$ cat config.mk
export PLATFORM = asap7
export DESIGN_NAME = phase_sequencer_flat
export DESIGN_NICKNAME = d
export VERILOG_FILES = /design/src/rtl/phase_sequencer_if.sv /design/src/rtl/phase_sequencer.sv /design/src/flat_wrapper.sv
export SDC_FILE = /design/constraint.sdc
export NUM_CORES = 1
export LEC_CHECK = 0
export BUFFER_PORTS_ARGS = -buffer_cell BUFx2_ASAP7_75t_R
export CAP_MARGIN = 5
export CELL_PAD_IN_SITES_DETAIL_PLACEMENT = 1
export CELL_PAD_IN_SITES_GLOBAL_PLACEMENT = 1
export CORE_ASPECT_RATIO = 0.8
export CORE_MARGIN = 1.2
export CORE_UTILIZATION = 25
export CORNER = WC
export DETAILED_ROUTE_END_ITERATION = 10
export GPL_ROUTABILITY_DRIVEN = 0
export PLACE_DENSITY_LB_ADDON = 0.2
export REMOVE_ABC_BUFFERS = 1
export SLEW_MARGIN = 20
export SYNTH_ARGS = -nofsm -noshare
export SYNTH_HDL_FRONTEND = slang
export SYNTH_SLANG_ARGS = --single-unit
$ cat constraint.sdc
# times in ps, capacitances in fF
create_clock -name i_CLOCK -period 365 [get_ports i_CLOCK]
set_input_delay 73 -clock i_CLOCK [delete_from_list [all_inputs] [get_ports i_CLOCK]]
set_output_delay 73 -clock i_CLOCK [all_outputs]
set_load 1 [all_outputs]
$ cat src/rtl/phase_sequencer_if.sv
// Control/status bundle for phase_sequencer.
//   i_RUN, i_SINGLE, i_HOLD, i_RESTART : control levels into the sequencer
//   o_PHASE       : one-hot phase enables (zero when idle)
//   o_STATE       : active phase index (zero when idle)
//   o_BUSY        : sequencer is cycling
//   o_PHASE_LAST  : final clock of a phase that will advance
//   o_CYCLE_START : first clock of phase 0
//   o_CYCLE_COUNT : completed cycles, wrapping
// master = controller side, slave = sequencer side.
interface phase_sequencer_if #(
    parameter int N_PHASES = 3,
    parameter int CNT_W    = 16
);
    logic                          i_RUN;
    logic                          i_SINGLE;
    logic                          i_HOLD;
    logic                          i_RESTART;
    logic [N_PHASES-1:0]           o_PHASE;
    logic [$clog2(N_PHASES)-1:0]   o_STATE;
    logic                          o_BUSY;
    logic                          o_PHASE_LAST;
    logic                          o_CYCLE_START;
    logic [CNT_W-1:0]              o_CYCLE_COUNT;

    modport master (
        output i_RUN, i_SINGLE, i_HOLD, i_RESTART,
        input  o_PHASE, o_STATE, o_BUSY, o_PHASE_LAST, o_CYCLE_START, o_CYCLE_COUNT
    );

    modport slave (
        input  i_RUN, i_SINGLE, i_HOLD, i_RESTART,
        output o_PHASE, o_STATE, o_BUSY, o_PHASE_LAST, o_CYCLE_START, o_CYCLE_COUNT
    );
endinterface

$ cat src/rtl/phase_sequencer.sv
// Multi-phase cycle generator: N_PHASES non-overlapping one-hot enables,
// each PHASE_LEN clocks long, with run/stop, single-cycle, hold, restart
// and a completed-cycle counter.
//   i_CLOCK : system clock, rising edge
//   i_RESET : asynchronous active-high reset
//   bus     : phase_sequencer_if.slave (controls in, phase/status out)
module phase_sequencer #(
    parameter int N_PHASES  = 3,
    parameter int PHASE_LEN = 1,
    parameter int CNT_W     = 16
) (
    input  logic               i_CLOCK,
    input  logic               i_RESET,
    phase_sequencer_if.slave   bus
);
    localparam int SW = $clog2(N_PHASES);
    localparam int LW = (PHASE_LEN > 1) ? $clog2(PHASE_LEN) : 1;
    localparam logic [SW-1:0] LAST_PH  = SW'(N_PHASES - 1);
    localparam logic [LW-1:0] LAST_SUB = LW'(PHASE_LEN - 1);

    if (N_PHASES < 2 || N_PHASES > 16) begin : g_bad_n
        $error("phase_sequencer: N_PHASES must be 2..16");
    end
    if (PHASE_LEN < 1 || PHASE_LEN > 256) begin : g_bad_len
        $error("phase_sequencer: PHASE_LEN must be 1..256");
    end
    if (CNT_W < 1) begin : g_bad_cnt
        $error("phase_sequencer: CNT_W must be at least 1");
    end

    typedef enum logic {IDLE, ACTIVE} state_t;

    state_t            state_q, state_d;
    logic [SW-1:0]     phase_q, phase_d;
    logic [LW-1:0]     sub_q,   sub_d;
    logic [CNT_W-1:0]  cnt_q,   cnt_d;
    logic              cs_q,    cs_d;
    // Set when a cycle ended because of i_SINGLE; blocks a new start until
    // i_SINGLE is released, so holding i_SINGLE high gives exactly one cycle.
    logic              lock_q,  lock_d;

    always_ff @(posedge i_CLOCK or posedge i_RESET) begin
        if (i_RESET) begin
            state_q <= IDLE;
            phase_q <= '0;
            sub_q   <= '0;
            cnt_q   <= '0;
            cs_q    <= 1'b0;
            lock_q  <= 1'b0;
        end else begin
            state_q <= state_d;
            phase_q <= phase_d;
            sub_q   <= sub_d;
            cnt_q   <= cnt_d;
            cs_q    <= cs_d;
            lock_q  <= lock_d;
        end
    end

    always_comb begin
        state_d = state_q;
        phase_d = phase_q;
        sub_d   = sub_q;
        cnt_d   = cnt_q;
        cs_d    = 1'b0;
        lock_d  = lock_q;
        if (bus.i_RESTART) begin
            // Abort wins over everything but reset; count is left alone.
            state_d = IDLE;
            phase_d = '0;
            sub_d   = '0;
            lock_d  = 1'b0;
        end else begin
            case (state_q)
                IDLE: begin
                    lock_d = lock_q & bus.i_SINGLE;
                    if (bus.i_RUN && !(lock_q && bus.i_SINGLE)) begin
                        state_d = ACTIVE;
                        phase_d = '0;
                        sub_d   = '0;
                        cs_d    = 1'b1;
                    end
                end
                ACTIVE: begin
                    if (!bus.i_HOLD) begin
                        if (sub_q == LAST_SUB) begin
                            sub_d = '0;
                            if (phase_q == LAST_PH) begin
                                // Wrap edge: the only place stop is evaluated.
                                cnt_d   = cnt_q + CNT_W'(1);
                                phase_d = '0;
                                if (!bus.i_RUN || bus.i_SINGLE) begin
                                    state_d = IDLE;
                                    lock_d  = bus.i_SINGLE;
                                end else begin
                                    cs_d = 1'b1;
                                end
                            end else begin
                                phase_d = phase_q + SW'(1);
                            end
                        end else begin
                            sub_d = sub_q + LW'(1);
                        end
                    end
                end
                default: state_d = IDLE;
            endcase
        end
    end

    // phase_q is forced to 0 whenever IDLE is entered, so it doubles as o_STATE.
    assign bus.o_BUSY        = (state_q == ACTIVE);
    assign bus.o_PHASE       = (state_q == ACTIVE) ? (N_PHASES'(1) << phase_q) : '0;
    assign bus.o_STATE       = phase_q;
    assign bus.o_PHASE_LAST  = (state_q == ACTIVE) && (sub_q == LAST_SUB) && !bus.i_HOLD;
    assign bus.o_CYCLE_START = cs_q;
    assign bus.o_CYCLE_COUNT = cnt_q;
endmodule

$ cat src/flat_wrapper.sv
// flat-port wrapper written by rule: the top's interface ports become plain ports
module phase_sequencer_flat 
#(
    parameter int N_PHASES  = 3,
    parameter int PHASE_LEN = 1,
    parameter int CNT_W     = 16
)
  (i_CLOCK, i_RESET, bus_i_RUN, bus_i_SINGLE, bus_i_HOLD, bus_i_RESTART, bus_o_PHASE, bus_o_STATE, bus_o_BUSY, bus_o_PHASE_LAST, bus_o_CYCLE_START, bus_o_CYCLE_COUNT);
  phase_sequencer_if #(.N_PHASES(N_PHASES), .CNT_W(CNT_W)) bus_i ();
  input  logic i_CLOCK;
  input  logic i_RESET;
  input wire logic [$bits(bus_i.i_RUN)-1:0] bus_i_RUN;
  input wire logic [$bits(bus_i.i_SINGLE)-1:0] bus_i_SINGLE;
  input wire logic [$bits(bus_i.i_HOLD)-1:0] bus_i_HOLD;
  input wire logic [$bits(bus_i.i_RESTART)-1:0] bus_i_RESTART;
  output wire logic [$bits(bus_i.o_PHASE)-1:0] bus_o_PHASE;
  output wire logic [$bits(bus_i.o_STATE)-1:0] bus_o_STATE;
  output wire logic [$bits(bus_i.o_BUSY)-1:0] bus_o_BUSY;
  output wire logic [$bits(bus_i.o_PHASE_LAST)-1:0] bus_o_PHASE_LAST;
  output wire logic [$bits(bus_i.o_CYCLE_START)-1:0] bus_o_CYCLE_START;
  output wire logic [$bits(bus_i.o_CYCLE_COUNT)-1:0] bus_o_CYCLE_COUNT;
  assign bus_i.i_RUN = bus_i_RUN;
  assign bus_i.i_SINGLE = bus_i_SINGLE;
  assign bus_i.i_HOLD = bus_i_HOLD;
  assign bus_i.i_RESTART = bus_i_RESTART;
  assign bus_o_PHASE = bus_i.o_PHASE;
  assign bus_o_STATE = bus_i.o_STATE;
  assign bus_o_BUSY = bus_i.o_BUSY;
  assign bus_o_PHASE_LAST = bus_i.o_PHASE_LAST;
  assign bus_o_CYCLE_START = bus_i.o_CYCLE_START;
  assign bus_o_CYCLE_COUNT = bus_i.o_CYCLE_COUNT;
  phase_sequencer #(.N_PHASES(N_PHASES), .PHASE_LEN(PHASE_LEN), .CNT_W(CNT_W)) u_core (.i_CLOCK(i_CLOCK), .i_RESET(i_RESET), .bus(bus_i));
endmodule
-- After elaboration in Yosys (flattened, before gate mapping)
Cells that the tools add are included.
Widths: inputs -> output; s select.
- multiplexer cells: 30
- shift-type cells: 1
- bitwise gates (word level): 5
- add/subtract/negate cells: 3
- reduce and logical (&&, ||, !) cells: 12
- eq/ne operators: 6
- operators by type and width (cell ; count):
    $mux 1 ; 19
    $add 16x1->16 const B ; 1
    $ne 3x3->1 const B ; 4
    $mux 2 ; 5
    $pmux 1 s2 ; 4
    $reduce_and 5->1 ; 1
    $logic_and 1x1->1 ; 4
    $not 1->1 ; 4
    $pmux 2 s2 ; 1
    $reduce_and 4->1 ; 1
    $logic_not 1->1 ; 3
    $mux 3 ; 1
    $ne 3x2->1 const B ; 1
    $reduce_and 3->1 ; 1
    $shl 1x2->3 const A ; 1
    $add 2x1->2 const B ; 1
    $eq 2x2->1 const B ; 1
    $reduce_and 2->1 ; 1
    $add 1x1->1 const B ; 1
    $and 1x1->1 ; 1
    $logic_or 1x1->1 ; 1
- output and inout port bits: 24
- logic and storage cells: 63
- register bits after elaboration: 22

-- Depth between registers and ports, before layout
Gate-level depths: netlist of run 1.
- depth after elaboration: 8
- mapped depth: 5
- mapped depth without buffers: 4

-- Worst setup path after synthesis of run 1
Ideal clock, no wire load.
- path type: register to register
- start: register u_core.cnt_q[4] (netlist: u_core.bus.o_CYCLE_COUNT[4])
- end: register u_core.cnt_q[10] (netlist: u_core.bus.o_CYCLE_COUNT[10])
- arrival time: 343.5 ps
- clock period less this slack: 380.9 ps
- path slack: -15.9 ps
- library setup time: 37.4 ps
- buffers on the path: 1
- stages on the path, launching flop included: 6
- cell sequence: DFFASRHQNx1 > OR2x2 > OR5x1 > BUFx3 > OR5x1 > XNOR2x1
- word-level cells in the longest chain between the ends: 1
- ends and longest elaborated chain (what ; RTL line ; text):
    start: declaration ; phase_sequencer.sv:36 ; logic [CNT_W-1:0] cnt_q, cnt_d;
    start signal: assignment ; phase_sequencer.sv:54 ; cnt_q <= cnt_d;
    $add 16x1->16 ; phase_sequencer.sv:90 ; cnt_d = cnt_q + CNT_W'(1);
No other way between the ends.
A chain may end at the register's enable or synchronous reset.

-- Worst setup path after layout of run 1
- start: register u_core.cnt_q[0] (netlist: u_core.bus.o_CYCLE_COUNT[0])
- end: register u_core.cnt_q[10] (netlist: u_core.bus.o_CYCLE_COUNT[10])
The elaborated chain is that of the path after synthesis.

==> results_dict.tcl, run 1 <==
set metrics [dict create \
    status "complete, but fails checks" \
    violations "setup timing" \
    finalCriticalPeriod_ps 396.2 \
    die-area_um2 110.6 \
    drv_slew 0 \
    die-width_um 11.46 \
    placedCellCount 223 \
    synthArstFlopShare_pct 100.0 \
    tightest_slew_ps 144.0 \
    synth_commonest_cells "23 x INVx1, 21 x DFFASRHQNx1, 9 x XNOR2x1" \
    cts_buffers 3 \
    arrival_ps 439 \
    irDropWorstVdd_mv 1.062 \
    worstHoldStart "bus_i_RUN" \
    grt_pass1_vias 1220 \
    ys_seq_area_share_pct 48.49 \
    placed_area_um2 21.86 \
    yosysUniqueCellTypes 23 \
    drtIter0Drc 15 \
    slowest_delay_ps 108 \
    fin_util_pct 37.26 \
    max_freq_mhz 2524 \
    core-area_um2 63.31 \
    syn_avg_cell_area_um2 0.1506 \
    fin_cells 241 \
    place_ws_ps -39.52 \
    ys_top_cells_by_area "DFFASRHQNx1 48%, XNOR2x1 9.6%, INVx1 6.1%, OR5x1 5.0%, XNOR2x2 4.9%" \
    end_kind "register" \
    timing_hold_violations_final 0 \
    cts_hold_buffers 0 \
    port_buffers 29 \
    final_nets 196 \
    syn_to_final_growth_pct 43.69 \
    setup_slack_ps -31.20 \
    crit_path_start "u_core.bus.o_CYCLE_COUNT[0]" \
    critPathRequiredTime_ps 408 \
    grt_overflow 0 \
    cts-root-buf "BUFx2" \
    fin_area_um2 23.59 \
    grt_pass1_wl_um 567 \
    grt_max_degree 22 \
    io_pins 30 \
    crit_type "reg -> reg" \
    routed_wl_um 364 \
    critPathSlowestCell "DFFASRHQNx1" \
    yosysWarnings 1 \
    wl_per_cell_um 1.510 \
    start_util_pct 25.93 \
    timing.slew.headroom_pct 54.99 \
    synth_flop_cell "DFFASRHQNx1" \
    drv_cap 0 \
    cp-start-kind "register" \
    diodes 0 \
    min_to "u_core.lock_q" \
    clock_sinks 21 \
    setup_tns_ps -401.6 \
    ys_ff_latch 21 \
    layout-drive-gt1-share_pct 42.86 \
    grt_usage_pct 4.063 \
    reg2reg_depth 5 \
    insertion_delay_ps 69 \
    vias_per_cell 5.311 \
    hp-class "in -> reg" \
    p_per_area_nw_per_um2 3803 \
    reg2reg_slack_ps -31 \
    path_clk_slew_ps 52 \
    holdPathStages 3 \
    vias 1280 \
    leakagePower_nw 243.5 \
    fin_crit_sh_pct 108.5 \
    synth_top_area_share_pct 48.49 \
    synth_top_area_cell "DFFASRHQNx1" \
    cts_tree "built" \
    synth_area_um2 16.42 \
    cp_cell_sequence "OR3x1 -> OR4x1 -> BUFx6f -> OR5x1 -> XNOR2x1" \
    cp_max_fo 5 \
    fin_skew_ps 6.691 \
    r2r-start "u_core.bus.o_CYCLE_COUNT[0]" \
    htree_num_levels 1 \
    post-synth-top-count-cell "INVx1" \
    dp_hpwl_um 275.9 \
    rsz0062_at_grt "yes" \
    ant_nets 0 \
    die_h_um 9.648 \
    first_pass_iters 3 \
    setup_violations 19 \
    cts_buffer_depth 2 \
    drcViolationCount 0 \
    rr_endpoint "u_core.bus.o_CYCLE_COUNT[10]" \
    num_rows 26 \
    syn_inst 109 \
]
## area by class of cell
type | instances | area [um^2]
fill | 399 | 39.72
sequential | 21 | 7.961
multi-input combinational | 59 | 7.028
timing repair buffer | 60 | 4.739
tap | 52 | 1.516
inverter | 24 | 1.137
tie | 21 | 0.9185
clock buffer | 4 | 0.2916
## where the power goes
part | internal, mW | switching, mW | leakage, nW
Combinational | 0.0119 | 0.0119 | 194
Sequential | 0.0399 | 0.00162 | 45.7
Clock | 0.00870 | 0.0156 | 3.77
Total | 0.0604 | 0.0291 | 243
## state kept, by name, indices dropped and copies added, names as in the netlist
name / count
u_core.bus.o_CYCLE_START: 1
u_core.bus.o_STATE: 2
u_core.lock_q: 1
u_core.bus.o_CYCLE_COUNT: 16
u_core.bus.o_BUSY: 1
## stage by stage
stage          total power, mW  hold slack (ps)
2_1_floorplan          0.05436            61.94
3_3_place_gp           0.06290            100.5
3_5_place_dp           0.06310            101.8
4_1_cts                0.08813            30.14
5_1_grt                0.09433            26.73
6_report               0.08972            34.77
## timing repair
item                                    4_1_cts  5_1_grt
endpoints found under the hold margin         0        0
pin swaps                                     7        3
cloned                                        1        0
setup buffers                                 5        8
gates resized for setup                       3       18
endpoints found under the setup margin       19       21
## placed cells by master (no fill, tap or decap), types with 2 or more instances in the layout
cell type and n:
BUFx2 51, INVx1 21, DFFASRHQNx1 21, TIEHIx1 21, BUFx3 10, XNOR2x1 9
OR3x1 8, OR4x1 7, OR5x1 7, XNOR2x2 5, OAI21x1 5, AND2x2 3
BUFx6f 3, OR2x2 2, AO21x1 2, NOR2x1 2, OA211x2 2, AND3x1 2
## metal layers
metal	global-route usage, %	up-vias	wire (um)
M7	0	-	0
M6	0	0	0
M5	0.9792	0	11
M4	2.305	23	28
M3	7.853	71	173
M2	8.618	703	150
M1	-	483	-
## worst max-delay path, delay by kind of cell, from the launching register on
| family | cells | cell delay, ps |
|---|---|---|
| buffers and inverters | 1 | 40 |
| DFF | 1 | 108 |
| and+or+nand+nor | 3 | 201 |
| xor gates and xnor gates | 1 | 21 |
## worst max path at each step
stage,endpoint,slack (ps),depth (start not counted)
6_report,u_core.bus.o_CYCLE_COUNT[10],-31,5
5_1_grt,u_core.bus.o_CYCLE_COUNT[10],-44,5
4_1_cts,u_core.bus.o_CYCLE_COUNT[10],-36,5
3_5_place_dp,u_core.bus.o_CYCLE_COUNT[10],-40,6
3_3_place_gp,u_core.bus.o_CYCLE_COUNT[10],-34,6
2_1_floorplan,u_core.bus.o_CYCLE_COUNT[5],-39,3
## cell families after synthesis
group                     count (synthesis)  synth area share [%]
buffers and inverters                    28                 8.792
xor gates and xnor gates                 14                 14.48
DFF                                      21                 48.49
other                                     1                0.2664
and+or+nand+nor                          32                 18.92
AOI/OAI and AO/OA                        13                 9.059
(Power assumes the default switching activity.)
==> inputs of run 2 (changes only) <==
--- a/constraint.sdc
+++ b/constraint.sdc
@@ -3,3 +3,3 @@
 set_input_delay 73 -clock i_CLOCK [delete_from_list [all_inputs] [get_ports i_CLOCK]]
 set_output_delay 73 -clock i_CLOCK [all_outputs]
-set_load 1 [all_outputs]
+set_load 2 [all_outputs]
==> run 2 against run 1 <==
Effect of this change:
- the flow still finishes with violations (setup timing)
- fmax increased by 0.75%
- cell area increased by 3.4%
- sequential cell count unchanged
- via count increased by 1.6%
- combinational power increased by 15%
- worst hold slack got worse by 1.2 ps
- largest cell class unchanged
- first-iteration DRC count increased by 20%
- clock-buffer cell count unchanged
- sequential share of layout area decreased by 1.1 points
- sequential power about the same
- final cell count increased by 1.2%
==> results_dict.tcl, run 2 (synthesis results as in run 1) <==
set metrics [dict create \
    setup_violations 19 \
    p_sw_share_pct 33.42 \
    grt_pass1_wl_um 583 \
    cp-start-kind "register" \
    drcViolationCount 0 \
    irDropWorstVdd_mv 1.072 \
    p_per_area_nw_per_um2 3843 \
    layout-drive-gt1-share_pct 45.83 \
    hp-class "in -> reg" \
    tightest_slew_ps 143.9 \
    cts_hold_buffers 0 \
    largest_reg_flops 16 \
    arrival_ps 436 \
    grt_use_m2_pct 8.618 \
    timing_hold_violations_final 0 \
    insertion_delay_ps 70 \
    cp_max_fo 5 \
    grt_pass1_vias 1256 \
    fin_crit_sh_pct 107.7 \
    pwr-share-seq_pct 44.3 \
    syn_to_final_growth_pct 48.58 \
    first_pass_iters 3 \
    die-width_um 11.46 \
    drtIter0Drc 18 \
    drv_slew 0 \
    vias 1300 \
    grt_overflow 0 \
    hold_ws_ps 33.52 \
    routed_wl_um 383 \
    drv_cap 0 \
    htree_num_levels 1 \
    reg2reg_slack_ps -28 \
    grt_max_degree 22 \
    fin_total_pwr_mw 0.09373 \
    rsz0062_at_grt "yes" \
    leakagePower_nw 270.4 \
    diodes 0 \
    die_h_um 9.648 \
    core-area_um2 63.31 \
    setup_slack_ps -28.26 \
    violations "setup timing" \
    finalCriticalPeriod_ps 393.3 \
    grt_usage_pct 4.173 \
    ant_nets 0 \
    cts_tree "built" \
    cts-root-buf "BUFx2" \
    fin_skew_ps 7.329 \
    start_util_pct 25.93 \
    p_switching_mw 0.03133 \
    fin_cells 244 \
    final_common_cell "BUFx2" \
    cts_buffers 3 \
    placedCellCount 223 \
    clock_sinks 21 \
    num_rows 26 \
    internal_power_mw 0.06213 \
    critPathRequiredTime_ps 408 \
    cts_buffer_depth 2 \
    crit_type "reg -> reg" \
    dp_hpwl_um 275.9 \
    io_pins 30 \
    combPwrFrac_pct 29.4 \
    max_freq_mhz 2543 \
    end_kind "register" \
    die-area_um2 110.6 \
    status "complete, but fails checks" \
    wl_per_cell_um 1.570 \
    final_cell_mix "47 x BUFx2, 21 x DFFASRHQNx1, 21 x TIEHIx1" \
    final_nets 199 \
    path_clk_slew_ps 57 \
    use_m4_pct 2.305 \
    setup_tns_ps -355.8 \
    busiest_layer "M2" \
    p_clk_share_pct 26.3 \
    m3_usage_pct 8.290 \
    port_buffers 29 \
    vias_per_cell 5.328 \
    timing.slew.headroom_pct 55.04 \
]
## run 2: changes by cell type in the layout (fill, tap and decap cells not counted)
cell	before	now
INVx2	1	3
INVx1	21	18
INVx3	1	2
OR5x1	7	6
OR5x2	0	1
BUFx2	51	47
BUFx6f	3	10
## run 2: worst max-delay path: stages, from the launching register on
cell and delay (ps):
DFFASRHQNx1 101, BUFx3 35, INVx3 11, OR4x1 79
BUFx2 50, OR4x1 68, XNOR2x1 20
## run 2: worst paths after layout
path,from,endpoint,cells after the start
worst max-delay path,u_core.bus.o_STATE[0],u_core.bus.o_CYCLE_COUNT[4],6
worst min-delay path,bus_i_RUN,u_core.lock_q,3
worst max register to register,u_core.bus.o_STATE[0],u_core.bus.o_CYCLE_COUNT[4],6
worst min register to register,u_core.bus.o_CYCLE_COUNT[15],u_core.bus.o_CYCLE_COUNT[15],2
max in group asynchronous,i_RESET,u_core.bus.o_CYCLE_COUNT[8],3
min in group asynchronous,i_RESET,u_core.lock_q,3
## run 2: area by class of cell
type                       count  area, um^2
multi-input combinational     59       7.042
clock buffer                   4      0.2916
tap                           52       1.516
sequential                    21       7.961
timing repair buffer          63       5.468
tie                           21      0.9185
inverter                      24       1.196
fill                         403       38.91
## run 2: through the flow
stage               setup slack [ps]  util, %  area (um^2)
finish                        -28.26    38.53        24.39
detailed placement            -39.52    34.52        21.86
CTS                           -35.67    36.94        23.39
global route                  -40.98    38.53        24.39
floorplan                     -39.96        -        16.91
global placement              -33.77    34.52        21.86
## run 2: per-layer routing
layer / routed length, um / share of wire, %
M4: 25 / 6.5
M5: 14 / 3.7
M7: 0 / 0
M6: 0 / 0
M3: 186 / 49
M2: 156 / 41
## run 2: power by group through the flow
stage	Clock (mW)	Combinational (mW)	Sequential, mW
finish	0.0247	0.0275	0.0415
global route	0.0273	0.0291	0.0418
CTS	0.0255	0.0249	0.0415
detailed placement	0	0.0218	0.0427
global placement	0	0.0216	0.0427
floorplan	0	0.0120	0.0436
## run 2: timing repair
action / 4_1_cts / 5_1_grt
setup buffers: 8 / 8
gates resized for setup: 24 / 16
pin swaps: 9 / 9
hold endpoints to repair: 0 / 0
setup endpoints to repair: 20 / 25
gates cloned: 1 / 0
==> inputs of run 3 (changes only) <==
--- a/config.mk
+++ b/config.mk
@@ -16,6 +16,5 @@
 export DETAILED_ROUTE_END_ITERATION = 10
 export GPL_ROUTABILITY_DRIVEN = 0
-export PLACE_DENSITY_LB_ADDON = 0.2
-export REMOVE_ABC_BUFFERS = 1
+export PLACE_DENSITY_LB_ADDON = 0.1
 export SLEW_MARGIN = 20
 export SYNTH_ARGS = -nofsm -noshare
==> constraint.sdc (replaced) <==
# times in ps, capacitances in fF
create_clock -name i_CLOCK -period 365 [get_ports i_CLOCK]
set_input_delay 0 -clock i_CLOCK [delete_from_list [all_inputs] [get_ports i_CLOCK]]
set_output_delay 0 -clock i_CLOCK [all_outputs]
set_load 2 [all_outputs]
==> run 3 against run 2 <==
Effect of this change:
- the flow still finishes with violations (setup timing)
- die area stayed put
- clock-buffer cell count unchanged
- worst hold slack got worse by 19 ps
- sequential power about the same
- first-iteration DRC count up 67%
- final cell count grew 1.6%
- non-clock buffer count up 2
- clock skew rose by 1.2 ps
- clock power rose by 32%
- power up 4.8%
- register-to-register slack better by 6 ps
- cell area is 1.7% lower
- critical endpoint is now u_core.bus.o_CYCLE_COUNT[12]
- largest power group unchanged
==> results_dict.tcl, run 3 (synthesis results as in run 1) <==
set metrics [dict create \
    hp-class "in -> reg" \
    wl_m2_um 177 \
    placedCellCount 222 \
    setup_violations 14 \
    max_freq_mhz 2581 \
    largest_reg_flops 16 \
    start_util_pct 25.93 \
    rr_endpoint "u_core.bus.o_CYCLE_COUNT[12]" \
    dp_hpwl_um 289 \
    p_per_area_nw_per_um2 4095 \
    cp_max_fo 6 \
    critPathRequiredTime_ps 408 \
    grt_overflow 0 \
    pwr-share-seq_pct 42.5 \
    finalCriticalPeriod_ps 387.4 \
    timing_hold_violations_final 0 \
    insertion_delay_ps 72 \
    end_kind "register" \
    final_cell_mix "62 x BUFx2, 22 x INVx1, 21 x DFFASRHQNx1, 21 x TIEHIx1, 9 x XNOR2x1" \
    htree_num_levels 1 \
    die-area_um2 110.6 \
    clock_sinks 21 \
    cp-start-kind "register" \
    first_pass_iters 3 \
    cp_cell_sequence "OR3x1 -> OR4x2 -> BUFx3 -> OR4x1 -> XNOR2x1" \
    cts_tree "built" \
    leakagePower_nw 241.6 \
    routed_wl_um 395 \
    vias 1330 \
    status "complete, but fails checks" \
    io_pins 30 \
    irDropWorstVdd_mv 1.444 \
    drtIter0Drc 30 \
    grt_max_degree 15 \
    ant_nets 0 \
    wl_per_cell_um 1.593 \
    p_sw_share_pct 32.20 \
    p_switching_mw 0.03162 \
    drcViolationCount 0 \
    tightest_slew_ps 97.41 \
    grt_pass1_vias 1304 \
    grt_pass1_wl_um 644 \
    layout-drive-gt1-share_pct 43.37 \
    crit_type "reg -> reg" \
    internal_power_mw 0.06635 \
    violations "setup timing" \
    grt_usage_pct 4.658 \
    final_common_cell "BUFx2" \
    routed.top_layer "M5" \
    cts_buffers 3 \
    worstHoldStart "bus_i_HOLD" \
    die-width_um 11.46 \
    setup_slack_ps -22.41 \
    m4WireLength_um 35 \
    timing.slew.headroom_pct 69.56 \
    route.m3.wl_um 166 \
    arrival_ps 430 \
    cts_buffer_depth 2 \
    fin_crit_sh_pct 106.1 \
    p_clk_share_pct 33.1 \
    reg2reg_slack_ps -22 \
    core-area_um2 63.31 \
    fin_cells 248 \
    diodes 0 \
    critPathSlowestCell "DFFASRHQNx1" \
    cts-root-buf "BUFx2" \
    vias_per_cell 5.363 \
    reg2reg_depth 5 \
    rsz0062_at_grt "yes" \
    path_clk_slew_ps 61 \
    hold_ws_ps 14.63 \
    syn_to_final_growth_pct 46.09 \
    drv_cap 0 \
    port_buffers 29 \
    combPwrFrac_pct 24.4 \
    holdPathStages 5 \
    die_h_um 9.648 \
    r2r-start "u_core.bus.o_CYCLE_COUNT[0]" \
    drv_slew 0 \
    slowest_delay_ps 105 \
    num_rows 26 \
    min_to "u_core.bus.o_STATE[0]" \
    fin_skew_ps 8.500 \
    final_nets 203 \
]
-- run 3: final cells by class --
| cell class | count | area, um^2 |
|---|---|---|
| repair buffers | 65 | 4.884 |
| fillers | 400 | 39.32 |
| flip-flops and latches | 21 | 7.961 |
| clock buffers | 4 | 0.4228 |
| tie cells | 21 | 0.9185 |
| well taps | 52 | 1.516 |
| multi-input cells | 61 | 7.203 |
| inverters | 24 | 1.079 |
-- run 3: critical path: cells and delay by family, from the launching register on --
family                    cells  cell delay [ps]
xor gates and xnor gates      1               20
buffers and inverters         1               39
and+or+nand+nor               3              194
DFF                           1              105
-- run 3: power groups by stage --
| stage | registers [mW] | clock network [mW] | logic [mW] |
|---|---|---|---|
| after detailed placement | 0.0427 | 0 | 0.0217 |
| after CTS | 0.0418 | 0.0335 | 0.0234 |
| after global placement | 0.0427 | 0 | 0.0215 |
| final | 0.0418 | 0.0325 | 0.0239 |
| after floorplan | 0.0432 | 0 | 0.0129 |
| after global routing | 0.0420 | 0.0353 | 0.0255 |
-- run 3: worst max path at each step --
stage                                            from                      endpoint  slack, ps  cells after the start
after global placement    u_core.bus.o_CYCLE_COUNT[0]   u_core.bus.o_CYCLE_COUNT[3]        -37                      5
after CTS                 u_core.bus.o_CYCLE_COUNT[0]  u_core.bus.o_CYCLE_COUNT[12]        -26                      5
final                     u_core.bus.o_CYCLE_COUNT[0]  u_core.bus.o_CYCLE_COUNT[12]        -22                      5
after global routing      u_core.bus.o_CYCLE_COUNT[0]  u_core.bus.o_CYCLE_COUNT[12]        -34                      5
after floorplan                 u_core.bus.o_STATE[0]   u_core.bus.o_CYCLE_COUNT[4]        -13                      5
after detailed placement  u_core.bus.o_CYCLE_COUNT[0]   u_core.bus.o_CYCLE_COUNT[8]        -45                      5
-- run 3: per-layer routing --
metal	global-route usage [%]	vias up
M1	-	507
M2	11.00	735
M3	8.290	72
M4	2.199	16
M5	1.214	0
M6	0	0
M7	0	-
-- run 3: timing repair --
| item | in CTS | in global routing |
|---|---|---|
| hold buffers | 11 | 1 |
| setup buffers | 4 | 4 |
| hold endpoints to repair | 12 | 1 |
| cloned | 2 | 0 |
| pin swaps | 9 | 6 |
| setup endpoints to repair | 15 | 18 |
| resized for setup | 4 | 3 |
-- run 3: stage by stage --
stage                     setup WS, ps  power (mW)  setup TNS, ps  utilization (%)  area [um^2]
after global routing            -33.66      0.1029         -385.8            37.89        23.98
after global placement          -36.66     0.06425         -260.7            34.29        21.71
after detailed placement        -45.39     0.06441         -366.4            34.29        21.71
after CTS                       -25.53     0.09874         -267.7            37.17        23.53
after floorplan                 -12.58     0.05607         -74.86                -        17.29
final                           -22.41     0.09821         -224.7            37.89        23.98
